$ cat config.mk
export PLATFORM = ihp-sg13g2
export DESIGN_NAME = sram_stream_fetch
export DESIGN_NICKNAME = d
export VERILOG_FILES = /design/src/rtl/sram_stream_fetch_pkg.sv /design/src/rtl/sram_stream_fetch_fifo.sv /design/src/rtl/sram_stream_fetch.sv
export SDC_FILE = /design/constraint.sdc
export NUM_CORES = 1
export LEC_CHECK = 0
export ABC_AREA = 1
export BUFFER_PORTS_ARGS = -buffer_cell sg13g2_buf_2
export CORE_MARGIN = 30
export CORE_UTILIZATION = 30
export CTS_CLUSTER_SIZE = 5
export DETAILED_ROUTE_END_ITERATION = 8
export PLACE_DENSITY_LB_ADDON = 0.2
export SLEW_MARGIN = 20
export SYNTH_ARGS = -nofsm -noshare
export SYNTH_HDL_FRONTEND = slang
export SYNTH_SLANG_ARGS = --single-unit
$ cat constraint.sdc
create_clock -name clk -period 1.6 [get_ports clk]
set_input_delay 0.16 -clock clk [delete_from_list [all_inputs] [get_ports clk]]
set_output_delay 0.16 -clock clk [all_outputs]
set_load 0.1 [all_outputs]
$ cat src/rtl/sram_stream_fetch_pkg.sv
// Shared types and defaults for the SRAM stream prefetcher.
// Fetch FSM states plus parameter defaults used by the top level.
package sram_stream_fetch_pkg;

   typedef enum logic [2:0] {
      IDLE,
      ADDR,
      WAIT,
      CAPT,
      FULL,
      DRAIN
   } fetch_state_t;

   localparam int ADDR_W_DEF     = 19;
   localparam int DATA_W_DEF     = 8;
   localparam int FIFO_DEPTH_DEF = 4;
   localparam int RD_WAIT_DEF    = 1;

endpackage

$ cat src/rtl/sram_stream_fetch_fifo.sv
// Small synchronous FIFO with a registered head byte.
// Push and pop may coincide at any fill level; pops on empty are dropped.
module sync_fifo #(
   parameter int DATA_W = 8,
   parameter int DEPTH  = 4,
   localparam int PW    = $clog2(DEPTH),
   localparam int CW    = PW + 1
) (
   input  logic              clk_i,
   input  logic              rst_i,
   input  logic              flush_i,
   input  logic              push_i,
   input  logic [DATA_W-1:0] din_i,
   input  logic              pop_i,
   output logic [DATA_W-1:0] dout_o,
   output logic              empty_o,
   output logic [CW-1:0]     count_o
);

   logic [DATA_W-1:0] mem_q [DEPTH];
   logic [PW-1:0]     rd_q, rd_d;
   logic [PW-1:0]     wr_q, wr_d;
   logic [CW-1:0]     cnt_q, cnt_d;
   logic [DATA_W-1:0] dout_q, dout_d;
   logic              full;
   logic              pop_eff;
   logic              push_eff;

   assign empty_o  = (cnt_q == '0);
   assign full     = (cnt_q == CW'(DEPTH));
   assign pop_eff  = pop_i && !empty_o && !flush_i;
   assign push_eff = push_i && !flush_i && (!full || pop_eff);
   assign dout_o   = dout_q;
   assign count_o  = cnt_q;

   always_comb begin
      rd_d   = rd_q;
      wr_d   = wr_q;
      cnt_d  = cnt_q;
      dout_d = dout_q;
      if (flush_i) begin
         rd_d  = '0;
         wr_d  = '0;
         cnt_d = '0;
      end else begin
         if (push_eff) wr_d = wr_q + PW'(1);
         if (pop_eff)  rd_d = rd_q + PW'(1);
         cnt_d = cnt_q + CW'(push_eff) - CW'(pop_eff);
         // Head comes from storage, or straight from din when it becomes the only entry
         if (pop_eff && cnt_q > CW'(1))
            dout_d = mem_q[rd_q + PW'(1)];
         else if (push_eff && cnt_q == CW'(pop_eff))
            dout_d = din_i;
      end
   end

   always_ff @(posedge clk_i) begin
      if (push_eff) mem_q[wr_q] <= din_i;
   end

   always_ff @(posedge clk_i or posedge rst_i) begin
      if (rst_i) begin
         rd_q   <= '0;
         wr_q   <= '0;
         cnt_q  <= '0;
         dout_q <= '0;
      end else begin
         rd_q   <= rd_d;
         wr_q   <= wr_d;
         cnt_q  <= cnt_d;
         dout_q <= dout_d;
      end
   end

endmodule

$ cat src/rtl/sram_stream_fetch.sv
// Sequential async-SRAM reader feeding a prefetch FIFO.
// Supports wrap-around playback, abort, and underrun flagging.
module sram_stream_fetch
   import sram_stream_fetch_pkg::*;
#(
   parameter int ADDR_W     = ADDR_W_DEF,
   parameter int DATA_W     = DATA_W_DEF,
   parameter int FIFO_DEPTH = FIFO_DEPTH_DEF,
   parameter int RD_WAIT    = RD_WAIT_DEF
) (
   input  logic              clk,
   input  logic              reset,
   input  logic              start,
   input  logic              stop,
   input  logic              repeat_en,
   input  logic [ADDR_W-1:0] end_address,
   output logic [ADDR_W-1:0] sram_addr,
   output logic              sram_cen,
   output logic              sram_oen,
   input  logic [DATA_W-1:0] sram_data_in,
   input  logic              pop,
   output logic [DATA_W-1:0] dout,
   output logic              dout_valid,
   output logic              busy,
   output logic              done,
   output logic              underrun
);

   localparam int CW = $clog2(FIFO_DEPTH) + 1;

   fetch_state_t      state_q, state_d;
   logic [ADDR_W-1:0] addr_q, addr_d;
   logic [ADDR_W-1:0] end_q, end_d;
   logic [7:0]        wcnt_q, wcnt_d;
   logic [DATA_W-1:0] cap_q, cap_d;
   logic              push_q, push_d;
   logic              under_q, under_d;

   logic              flush;
   logic              f_empty;
   logic [CW-1:0]     f_count;
   logic              pop_eff;
   logic [CW:0]       lvl;
   logic              last;
   logic              rd_active;

   sync_fifo #(
      .DATA_W (DATA_W),
      .DEPTH  (FIFO_DEPTH)
   ) u_fifo (
      .clk_i   (clk),
      .rst_i   (reset),
      .flush_i (flush),
      .push_i  (push_q),
      .din_i   (cap_q),
      .pop_i   (pop),
      .dout_o  (dout),
      .empty_o (f_empty),
      .count_o (f_count)
   );

   // Fill level once the pending capture lands and this cycle's pop retires
   assign pop_eff   = pop && !f_empty;
   assign lvl       = {1'b0, f_count} + (CW+1)'(push_q) - (CW+1)'(pop_eff);
   assign last      = (addr_q == end_q);
   assign rd_active = (state_q == ADDR) || (state_q == WAIT) || (state_q == CAPT);

   assign sram_addr  = addr_q;
   assign sram_cen   = !rd_active;
   assign sram_oen   = !rd_active;
   assign dout_valid = !f_empty;
   assign busy       = (state_q != IDLE) || !f_empty || push_q;
   assign underrun   = under_q;

   always_comb begin
      state_d = state_q;
      addr_d  = addr_q;
      end_d   = end_q;
      wcnt_d  = wcnt_q;
      cap_d   = cap_q;
      push_d  = 1'b0;
      under_d = under_q | (pop && f_empty && busy);
      flush   = 1'b0;
      done    = 1'b0;
      if (stop) begin
         state_d = IDLE;
         flush   = 1'b1;
      end else begin
         unique case (state_q)
            IDLE: begin
               if (start) begin
                  addr_d  = '0;
                  end_d   = end_address;
                  under_d = 1'b0;
                  state_d = ADDR;
               end
            end
            ADDR: begin
               wcnt_d  = '0;
               state_d = (RD_WAIT == 0) ? CAPT : WAIT;
            end
            WAIT: begin
               if (wcnt_q == 8'(RD_WAIT - 1)) state_d = CAPT;
               else                           wcnt_d  = wcnt_q + 8'd1;
            end
            CAPT: begin
               cap_d  = sram_data_in;
               push_d = 1'b1;
               if (last && !repeat_en) begin
                  state_d = DRAIN;
               end else begin
                  addr_d  = last ? '0 : addr_q + ADDR_W'(1);
                  state_d = (lvl >= (CW+1)'(FIFO_DEPTH - 1)) ? FULL : ADDR;
               end
            end
            FULL: begin
               if (lvl < (CW+1)'(FIFO_DEPTH)) state_d = ADDR;
            end
            DRAIN: begin
               if (f_empty && !push_q) begin
                  done    = 1'b1;
                  state_d = IDLE;
               end
            end
            default: state_d = IDLE;
         endcase
      end
   end

   always_ff @(posedge clk or posedge reset) begin
      if (reset) begin
         state_q <= IDLE;
         addr_q  <= '0;
         end_q   <= '0;
         wcnt_q  <= '0;
         cap_q   <= '0;
         push_q  <= 1'b0;
         under_q <= 1'b0;
      end else begin
         state_q <= state_d;
         addr_q  <= addr_d;
         end_q   <= end_d;
         wcnt_q  <= wcnt_d;
         cap_q   <= cap_d;
         push_q  <= push_d;
         under_q <= under_d;
      end
   end

endmodule

# ---- Yosys cells after proc, flatten, opt, wreduce, memory -nomap -nowiden
# Memories as Yosys holds them, arrays and structs flattened.
# Cells that the tools add are included.
# W data, S select, Z words.
dict set report word_totals {
  ff_bits 74
  latch_bits 0
  ramBits 32
  romBits 0
  in_bits 33
  output_inout_bits 33
  word_cells 109
  n_memories 1
}
dict set report op_classes {
  add_sub_neg 8
  multipliers 0
  n_div 0
  order_cmp 3
  n_eq_ne 15
  n_shift 0
  muxes 32
  bitwise 3
  n_reduce_logical 36
}
# name words width rd rd_ports_with_merged_regs wr line
set memory_table {}
lappend memory_table {u_fifo.mem_q 4 8 1 0 1 sram_stream_fetch_fifo.sv:20} ;# logic [DATA_W-1:0] mem_q [DEPTH];
# operator count
set op_table {}
lappend op_table {{$mux W19} 3}
lappend op_table {{$pmux W19 S2} 1}
lappend op_table {{$mux W3} 8}
lappend op_table {{$mux W8} 3}
lappend op_table {{$add A19 B1 Y19 const B} 1}
lappend op_table {{$eq A19 B19 Y1} 1}
lappend op_table {{$pmux W3 S6} 1}
lappend op_table {{$pmux W8 S2} 1}
lappend op_table {{$mux W1} 11}
lappend op_table {{$logic_and A1 B1 Y1} 10}
lappend op_table {{$reduce_bool A2 Y1} 5}
lappend op_table {{$eq A3 B3 Y1 const B} 3}
lappend op_table {{$ne A3 B3 Y1 const B} 3}
lappend op_table {{$add A8 B1 Y8 const B} 1}
lappend op_table {{$logic_not A8 Y1} 1}
lappend op_table {{$mux W2} 4}
lappend op_table {{$reduce_and A4 Y1} 2}
lappend op_table {{$eq A3 B2 Y1 const B} 2}
lappend op_table {{$logic_not A1 Y1} 6}
lappend op_table {{$logic_not A3 Y1} 2}
lappend op_table {{$ne A2 B2 Y1 const B} 3}
lappend op_table {{$reduce_and A3 Y1} 2}
lappend op_table {{$logic_or A1 B1 Y1} 5}
lappend op_table {{$add A2 B1 Y2 const B} 2}
lappend op_table {{14 further kinds} 16}

# ---- Logic depth before layout (Yosys ltp)
# Gate-level depths: netlist (run 1).
dict set report depth {
  depth_word 9
  depth_mapped 11
  mapped_depth_nobuf 11
}

# ---- Cells and area by module
# A second synthesis (run 1) with hierarchy kept.
dict set report unflattened {
  cells_unflattened 586
  hier_area_um2 9679.4
}
# mod instances cells_per_inst area_each_um2 seq_area_each_um2
set by_module_without_submodules {}
lappend by_module_without_submodules {sram_stream_fetch 1 339 5630.0 2890.3}
lappend by_module_without_submodules {sync_fifo 1 247 4049.4 2302.5}

# ---- Least setup slack after synthesis (run 1)
# Ideal clock, no wire load.
dict set report synth_path {
  kind {register to output}
  from {reg u_fifo.cnt_q[1], in the netlist u_fifo.count_o[1]}
  to {out done}
  arrival_time_ps 1981
  t_required_ps 1440
  path_slack_ps -541
  stages_incl_launch_ff 4
  n_path_buf 0
  path_cell_list {dfrbpq_1 -> nor2_2 -> nand2_2 -> nor4_1}
}
dict set report synth_between {
  elab_chain_cells 5
}
# item line
set synth_rtl {}
lappend synth_rtl {{start, declared} sram_stream_fetch_fifo.sv:23} ;# logic [CW-1:0] cnt_q, cnt_d;
lappend synth_rtl {{start signal, assigned} sram_stream_fetch_fifo.sv:70} ;# cnt_q <= cnt_d;
lappend synth_rtl {{$logic_not A3 Y1} sram_stream_fetch_fifo.sv:29} ;# assign empty_o = (cnt_q == '0);
lappend synth_rtl {{$logic_and A1 B1 Y1} sram_stream_fetch.sv:120} ;# if (f_empty && !push_q) begin
lappend synth_rtl {{$mux W1} sram_stream_fetch.sv:120}
lappend synth_rtl {{$mux W1} sram_stream_fetch.sv:89} ;# unique case (state_q)
lappend synth_rtl {{$mux W1} sram_stream_fetch.sv:85} ;# if (stop) begin
lappend synth_rtl {{end, declared} sram_stream_fetch.sv:25} ;# output logic done,
# Every way passes these cells.

# ---- Worst setup path after layout (run 1)
dict set report layout_path {
  from {reg addr_q[16], in the netlist sram_addr[16]}
  to {reg addr_q[5], in the netlist sram_addr[5]}
}
dict set report layout_between {
  elab_chain_cells 4
  elab_cells_between_ends 7
  classes_between {2 x eq/ne; 3 x mux; 2 x reduce/logical}
}
# item line
set layout_rtl {}
lappend layout_rtl {{start, declared} sram_stream_fetch.sv:32} ;# logic [ADDR_W-1:0] addr_q, addr_d;
lappend layout_rtl {{start signal, assigned} sram_stream_fetch.sv:141} ;# addr_q <= addr_d;
lappend layout_rtl {{$eq A19 B19 Y1 *} sram_stream_fetch.sv:65} ;# assign last = (addr_q == end_q);
lappend layout_rtl {{$mux W19 / $logic_and A1 B1 Y1 (equally long branches)} {sram_stream_fetch.sv:112, sram_stream_fetch.sv:109}}
lappend layout_rtl {{$mux W19 / $ne A2 B2 Y1 (equally long branches)} n/a}
lappend layout_rtl {{$pmux W19 S2 / $reduce_and A4 Y1 (equally long branches)} n/a}
# Every way passes the cells marked *; elsewhere a longest branch is shown, timed or not. The select of a mux whose other input is x is not followed.
# A chain may end at the register's enable or synchronous reset.

==> results of run 1 <==
## sequential cells by signal (all words and copies together), names as in the netlist
signal          cells
sram_addr          19
u_fifo.dout_o       8
end_q              19
push_q              1
u_fifo.rd_q         2
underrun            1
wcnt_q              8
u_fifo.wr_q         2
u_fifo.mem_q       32
state_q             3
cap_q               8
u_fifo.count_o      3
## cells by family (layout without fill, tap and decap cells)
group                  after synthesis  count (layout)
other                                1              32
flip-flops                         106             106
XOR/XNOR                            25              25
multiplexers                        19              19
buffers and inverters               74             208
AO/OA/AOI/OAI                      101             101
AND/OR/NAND/NOR                    245             245
## per-stage QoR
stage               total power, mW  TNS, ps    util  cells  cell area, µm²
finish                        9.645        0  0.3712    736           11430
global route                  10.11        0  0.3712    736           11430
CTS                           9.753        0  0.3691    732           11370
detailed placement            7.449        0  0.3432    708           10570
global placement              7.419        0  0.3432    708           10570
floorplan                     6.745   -142.5       -    602            9680
## layout by cell type, fill, tap and decap left out, types with 7 or more instances in the layout
| master | Yosys | routed |
|---|---|---|
| buf_1 | 11 | 47 |
| o21ai_1 | 52 | 52 |
| nand2_1 | 90 | 90 |
| nand3_1 | 24 | 24 |
| tiehi | 1 | 32 |
| nor2_1 | 55 | 54 |
| a22oi_1 | 16 | 16 |
| nand2_2 | 7 | 7 |
| mux2_1 | 19 | 19 |
| dfrbpq_1 | 106 | 106 |
| buf_16 | 0 | 16 |
| a21oi_1 | 30 | 30 |
| buf_2 | 2 | 73 |
| nor2_2 | 10 | 11 |
| inv_1 | 56 | 61 |
| nor3_1 | 23 | 22 |
| xnor2_1 | 19 | 19 |
## area by class of cell
cell class,count,area [µm²],share of cell area
inverter,58,332.0,0.02905
timing repair buffer,127,1112,0.09730
clock inverter,6,32.66,0.002857
tie,32,232.2,0.02032
sequential,106,5193,0.4543
clock buffer,17,749.3,0.06556
multi-input combinational,390,3779,0.3306
## layer usage
layer | track usage | up-vias | part of all wire
Metal1 | - | 2274 | -
Metal2 | 0.1059 | 1911 | 0.50
Metal3 | 0.08132 | 53 | 0.49
Metal4 | 0 | 0 | 0.016
Metal5 | 0 | - | 0
## power breakdown
part           total [mW]  switching (mW)  internal (mW)
Sequential           4.83           0.294           4.54
Clock                2.27           0.764           1.51
Combinational        2.54            1.77          0.774
## final timing paths
kind / to / slack, ps / cells past startpoint
setup reg to reg: sram_addr[5] / 120 / 12
setup / recovery: sram_addr[5] / 120 / 12
min in group asynchronous: sram_addr[2] / 250 / 3
hold / removal: cap_q[0] / 20 / 3
max in group asynchronous: state_q[1] / 960 / 4
hold reg to reg: u_fifo.mem_q[0][6] / 290 / 2
## what timing repair did
item / in CTS / in global routing
hold endpoints to repair: 1 / 3
setup endpoints to repair: 0 / 7
setup buffers: 0 / 1
gates resized for setup: 0 / 1
hold buffers: 1 / 3
## critical path, stage by stage (launching register included)
cell and delay (ps):
dfrbpq_1 250, xnor2_1 130, nand2_1 80, nor3_1 90
nand2_1 130, nor2_2 100, nand3_1 140, nand2_2 60
buf_2 140, nor3_1 80, nand2_1 60, nand2_1 50
nor2_1 50
==> flow_summary.ini, run 1 <==
[synthesis]
yosys-top-cells-area = dfrbpq_1, nand2_1, o21ai_1
syn_avg_cell_area_um2 = 16.53
synth-xor-area-share = 0.03845
synth_comb_area_leader = simple AND/OR/NAND/NOR gates
syn-instance-count = 571
synth_ff_type = dfrbpq_1
ys_seq_elements = 106
syn_area_um2 = 9439
ys_warn_count = 1
synth_commonest_cells = dfrbpq_1, nand2_1, inv_1
synthSimpleGateAreaFrac = 0.2215
synth-compound-area-share = 0.1016
synth.most_common_cell = dfrbpq_1
synth_area_leader_cell = dfrbpq_1
synthMuxAreaShare = 0.03653
ys_types = 34
synth_top_area_frac = 0.5502
synth-seq-area-share = 0.5502

[critical_path]
critical_path_class = reg2reg
crit_path_start_kind = flop
cp.arrival_ps = 1670
path_max_fanout = 8
rr_startpoint = sram_addr[16]
startpoint = sram_addr[16]
worstPathRequired_ps = 1790
cp-end-kind = flop

[sta]
setup_viol = 0
slew_headroom = 0.8510
slew_violations = 0
rsz0062_at_grt = no
fmax_ghz = 0.6757
fin_ws_ps = 120.0
worst_pin_slew_ps = 373.5
finalClockSkew_ps = 11.18
min_period_ps = 1480
final-hold-violation-count = 0
drv_fanout = 1
fin_crit_sh = 0.9250
holdWs_ps = 21.40

[route]
postRouteAntennaNets = 0
first_pass_iters = 4
route.detailed.drc = 0
wl_metal2_um = 9499
metal4_length_um = 299
wl_per_cell_um = 26.06
routed_wl_um = 19180
drt-initial-drc-count = 159
num_vias = 4238
routed_via_density = 5.758
metal3WireLength_um = 9383

[cts]
cts_max_level = 4
cts_tree = built
worstSkewPairLatency_ps = 310
cts.sinks = 106
clkTransAtPathRegs_ps = 30
cts-root-buf = buf_8
cts.path.max_buffers = 2
cts_buffers = 17

[power_and_ir_drop]
power-per-cell-area_nw_per_um2 = 843.7
max-vdd-ir-drop_v = 0.005147
leakagePower_nw = 1264

[worst_hold_path]
hp-class = in2reg
min-delay-start = sram_data_in[0]

[status]
outcome = finished, violations left
violations = fanout limit

[floorplanning]
dieArea_um2 = 56350
die_h_um = 237.4
io_pins = 66
fp.coreArea_um2 = 30800
die_w_um = 237.4
taps = 0
rows = 46
initial_core_util = 0.3065

[grt]
grt_max_degree = 17
grt_pass1_vias = 4440
grt_pass1_wl_um = 29070
grt-ovfl-total = 0
grt_util_all_layers = 0.04623
antenna_found_initial = 0

[placement]
port_buffers = 65
gp_congestion = 0.5113
dp_hpwl_um = 15600
pre_cts_slack_ps = 72.68

[layout]
fillers = 1990
drive_gt1_frac = 0.1753
antenna_cells = 0
area_growth_pct = 21.11
fin_nets = 765

[flow_run]
cap_violations = 0
(Power assumes the default switching activity.)
==> run 2, diff against run 1 <==
- CORE_MARGIN: 30 -> not set
- RECOVER_POWER: not set -> 25
==> flow_summary.ini, run 2 (synthesis gave the netlist of run 1 again) <==
[cts]
worstSkewPairLatency_ps = 310
cts_max_level = 4
cts.sinks = 106
cts-root-buf = buf_8
clkTransAtPathRegs_ps = 30
cts.path.max_buffers = 2
cts_buffers = 17
cts_tree = built

[critical_path]
critical_path_class = reg2reg
rr_startpoint = sram_addr[9]
path_max_fanout = 7
cp.arrival_ps = 1660
ff2ff_setup_slack_ps = 140
worstPathRequired_ps = 1800
crit_path_start_kind = flop
reg2reg_depth = 11
cp-end-kind = flop
timing.rr.end = sram_addr[17]

[worst_hold_path]
hp-class = in2reg
min_to = cap_q[2]
min_delay_path_depth = 3
min-delay-start = sram_data_in[2]

[sta]
rsz0062_at_grt = no
worst_pin_slew_ps = 404.8
final-hold-violation-count = 0
finalClockSkew_ps = 14.07
slew_headroom = 0.8386
setup_viol = 0
drv_fanout = 1
min_period_ps = 1463
fmax_ghz = 0.6834
fin_crit_sh = 0.9145
slew_violations = 0

[placement]
dpl-instance-area_um2 = 10510
gp_congestion = 0.4794
dpl.cell_count = 702
port_buffers = 65
dp_hpwl_um = 14240

[floorplanning]
fp.coreArea_um2 = 30710
die_h_um = 212.4
die_w_um = 212.4
io_pins = 66
initial_core_util = 0.3073
taps = 0
dieArea_um2 = 45100
rows = 46

[grt]
grt_pass1_vias = 4431
antenna_found_initial = 0
grt_max_degree = 17
grt_util_all_layers = 0.05506
grt-ovfl-total = 0
grt_pass1_wl_um = 28120

[layout]
multi_input_area_um2 = 3783
fin_nets = 767
layout_commonest_cell = dfrbpq_1
largest_reg_flops = 32
area_growth_pct = 21.86
ff_latch_area_um2 = 5195
final_cell_mix = dfrbpq_1, nand2_1, buf_2, inv_1, nor2_1
drive_gt1_frac = 0.1734
postLayoutCellArea_um2 = 11500
fin_cells = 738
fillers = 1963
regMostFlops = u_fifo.mem_q
antenna_cells = 0

[flow_run]
cap_violations = 0

[route]
metal4_length_um = 149
metal3WireLength_um = 8877
postRouteAntennaNets = 0
routed_wl_um = 18030
routed_via_density = 5.669
route.detailed.drc = 0
wl_metal2_um = 9002
first_pass_iters = 4
num_vias = 4184
drt-initial-drc-count = 177
wl_per_cell_um = 24.43

[status]
violations = fanout limit
outcome = finished, violations left

[power_and_ir_drop]
leakagePower_nw = 1259
power-per-cell-area_nw_per_um2 = 836.3
max-vdd-ir-drop_v = 0.01108
[run 2: changes by cell type in the layout (fill, tap and decap cells not counted), sizes merged]
cell / previous run / this run
dlygate4sd3: 4 / 12
buf: 140 / 134
[run 2: power breakdown]
group	total, mW	internal [mW]	switching (mW)
Combinational	2.52	0.774	1.75
Clock	2.28	1.51	0.767
Sequential	4.82	4.54	0.284
[run 2: worst max-delay path by stage]
| stage | startpoint | to | cells past startpoint |
|---|---|---|---|
| 2_1_floorplan | u_fifo.count_o[1] | underrun | 6 |
| 3_3_place_gp | sram_addr[11] | sram_addr[17] | 10 |
| 3_5_place_dp | sram_addr[11] | sram_addr[17] | 10 |
| 4_1_cts | sram_addr[11] | sram_addr[17] | 10 |
| 5_1_grt | sram_addr[16] | sram_addr[5] | 12 |
| 6_report | sram_addr[9] | sram_addr[17] | 11 |
[run 2: what timing repair did]
| item | 4_1_cts | 5_1_grt |
|---|---|---|
| hold endpoints to repair | 1 | 11 |
| resized for setup | 0 | 3 |
| setup buffers | 0 | 1 |
| hold buffers | 1 | 11 |
| setup endpoints to repair | 0 | 10 |
[run 2: cell type report]
cell class | count | area share
Clock inverter | 6 | 0.002840
Sequential cell | 106 | 0.4516
Inverter | 58 | 0.02871
Multi-Input combinational cell | 390 | 0.3289
Tie cell | 32 | 0.02019
Timing Repair Buffer | 129 | 0.1025
Clock buffer | 17 | 0.06515
[run 2: metal layers]
metal | global-route usage | share of wire | up-vias
Metal1 | - | - | 2270
Metal3 | 0.09879 | 0.49 | 28
Metal2 | 0.1230 | 0.50 | 1886
Metal5 | 0 | 0 | -
Metal4 | 0.0003924 | 0.0083 | 0
[run 2: per-stage QoR]
| step | power [mW] | util | hold slack [ps] | setup WS (ps) | TNS (ps) |
|---|---|---|---|---|---|
| 5_1_grt | 10.09 | 0.3745 | 0.005024 | 7.915 | 0 |
| 3_3_place_gp | 7.388 | 0.3422 | 278.9 | 75.08 | 0 |
| 6_report | 9.618 | 0.3745 | 26.53 | 136.7 | 0 |
| 2_1_floorplan | 6.745 | - | 259.4 | -142.5 | -142.5 |
| 4_1_cts | 9.718 | 0.3681 | 0.3843 | 30.07 | 0 |
| 3_5_place_dp | 7.402 | 0.3422 | 282.6 | 41.02 | 0 |
[run 2: worst max-delay path: stages, from the launching register on]
cell and delay [ps]:
dfrbpq_1 220, xnor2_1 110, nand2_1 60, nor2_1 110, nand3_1 140, buf_1 110
nor3_2 120, a21oi_2 150, buf_1 150, nand3_1 60, nand2b_1 60, nor2b_2 80
==> run 3, diff against run 2 <==
- clock period: 1.6 -> 1.79 ns (I/O delays scaled with it)
==> flow_summary.ini, run 3 (synthesis gave the netlist of run 1 again) <==
[status]
outcome = finished, violations left
violations = fanout limit

[worst_hold_path]
hp-class = in2reg

[layout]
fin_cells = 711
drive_gt1_frac = 0.1674
largest_reg_flops = 32
antenna_cells = 0
regMostFlops = u_fifo.mem_q
area_growth_pct = 18.49
layout_commonest_cell = dfrbpq_1
fillers = 1968
final_cell_mix = dfrbpq_1, nand2_1, buf_2, inv_1, nor2_1
fin_nets = 740

[grt]
grt_util_all_layers = 0.05646
grt_max_degree = 17
antenna_found_initial = 0
grt-ovfl-total = 0
grt_pass1_wl_um = 28860
grt_pass1_vias = 4317

[route]
routed_wl_um = 18540
drt-initial-drc-count = 176
metal4_length_um = 387
route.detailed.drc = 0
routed_via_density = 5.886
num_vias = 4185
wl_metal2_um = 9686
postRouteAntennaNets = 0
metal3WireLength_um = 8463
wl_per_cell_um = 26.07
first_pass_iters = 4

[critical_path]
cp.arrival_ps = 1770
cp_cell_sequence = xnor2_1 > nand2_1 > nor3_1 > nand2_1 > nor3_1 > a21oi_2 > buf_1 > nand3_1 > nand2b_1 > nor2b_2
path_max_fanout = 8
slowest_delay_ps = 240
path_delay_family = simple AND/OR/NAND/NOR gates
cp-end-kind = flop
slowest_stage = dfrbpq_1
worstPathRequired_ps = 1980
crit_path_start_kind = flop
critical_path_class = reg2reg
cp.buffers_inverters = 1

[placement]
dp_hpwl_um = 14680
pre_cts_slack_ps = 163.5
dpl.cell_count = 688
port_buffers = 65
gp_congestion = 0.4602

[power_and_ir_drop]
power_frac_seq = 0.502
power-per-cell-area_nw_per_um2 = 768.7
swShare = 0.2934
max-vdd-ir-drop_v = 0.01986
leakagePower_nw = 1277
p_comb_frac = 0.261
pwr-share-clk = 0.237
intPower_mw = 6.074
p_switching_mw = 2.522

[floorplanning]
fp.coreArea_um2 = 30710
taps = 0
io_pins = 66
die_h_um = 212.4
initial_core_util = 0.3073
dieArea_um2 = 45100
rows = 46
die_w_um = 212.4

[cts]
cts_max_level = 4
cts_hold_buf = 0
clkTransAtPathRegs_ps = 30
cts.sinks = 106
cts-root-buf = buf_8
cts_buffers = 17
cts_tree = built
cts_setup_buffers = 0
worstSkewPairLatency_ps = 300
cts.path.max_buffers = 2
ctsResizeCount = 0

[sta]
min_period_ps = 1579
setup_viol = 0
rsz0062_at_grt = no
slew_violations = 0
fin_setup_tns_ps = 0
slew_headroom = 0.8289
drv_fanout = 1
fin_ws_ps = 210.7
final-hold-violation-count = 0
fin_crit_sh = 0.8823
fmax_ghz = 0.6332
finalClockSkew_ps = 8.905
worst_pin_slew_ps = 429.1

[flow_run]
cap_violations = 0
-- run 3: through the flow --
stage | power [mW] | hold slack (ps) | cell area (µm²) | util
finish | 8.597 | 39.25 | 11180 | 0.3641
global route | 8.988 | 14.45 | 11180 | 0.3641
detailed placement | 6.623 | 275.5 | 10420 | 0.3393
floorplan | 6.030 | 268.2 | 9674 | -
global placement | 6.606 | 272.9 | 10420 | 0.3393
CTS | 8.696 | 16.33 | 11200 | 0.3648
-- run 3: worst register-to-register path: stages (launching register included) --
cell and delay [ps]:
dfrbpq_1 240, xnor2_1 130, nand2_1 90, nor3_1 90, nand2_1 130, nor3_1 210
a21oi_2 170, buf_1 180, nand3_1 70, nand2b_1 70, nor2b_2 90
-- run 3: final timing paths --
kind                                       from       endpoint  slack, ps  cells past startpoint
worst min register to register         underrun       underrun        280                      2
worst max-delay path              sram_addr[16]  sram_addr[17]        210                     10
max in group asynchronous                 reset      wcnt_q[5]        950                      4
min in group asynchronous                 reset       end_q[7]        300                      2
worst max register to register    sram_addr[16]  sram_addr[17]        210                     10
worst min-delay path            sram_data_in[4]       cap_q[4]         40                      3
-- run 3: metal layers --
metal	track usage	part of all wire
Metal4	0.0006867	0.021
Metal5	0	0
Metal3	0.09155	0.46
Metal2	0.1384	0.52
-- run 3: power groups by stage --
stage          Sequential, mW  Clock, mW  Combinational (mW)
2_1_floorplan            4.72          0                1.31
3_3_place_gp             4.35          0                2.26
3_5_place_dp             4.35          0                2.27
4_1_cts                  4.32       2.09                2.28
5_1_grt                  4.36       2.17                2.46
6_report                 4.31       2.04                2.25
-- run 3: cell type report --
type / instances / area [µm²] / share of cell area
clock buffer: 17 / 749.3 / 0.06700
clock inverter: 6 / 32.66 / 0.002920
inverter: 58 / 330.2 / 0.02953
multi-input combinational: 390 / 3765 / 0.3366
sequential: 106 / 5193 / 0.4643
tie: 32 / 232.2 / 0.02077
timing repair buffer: 102 / 881.8 / 0.07884
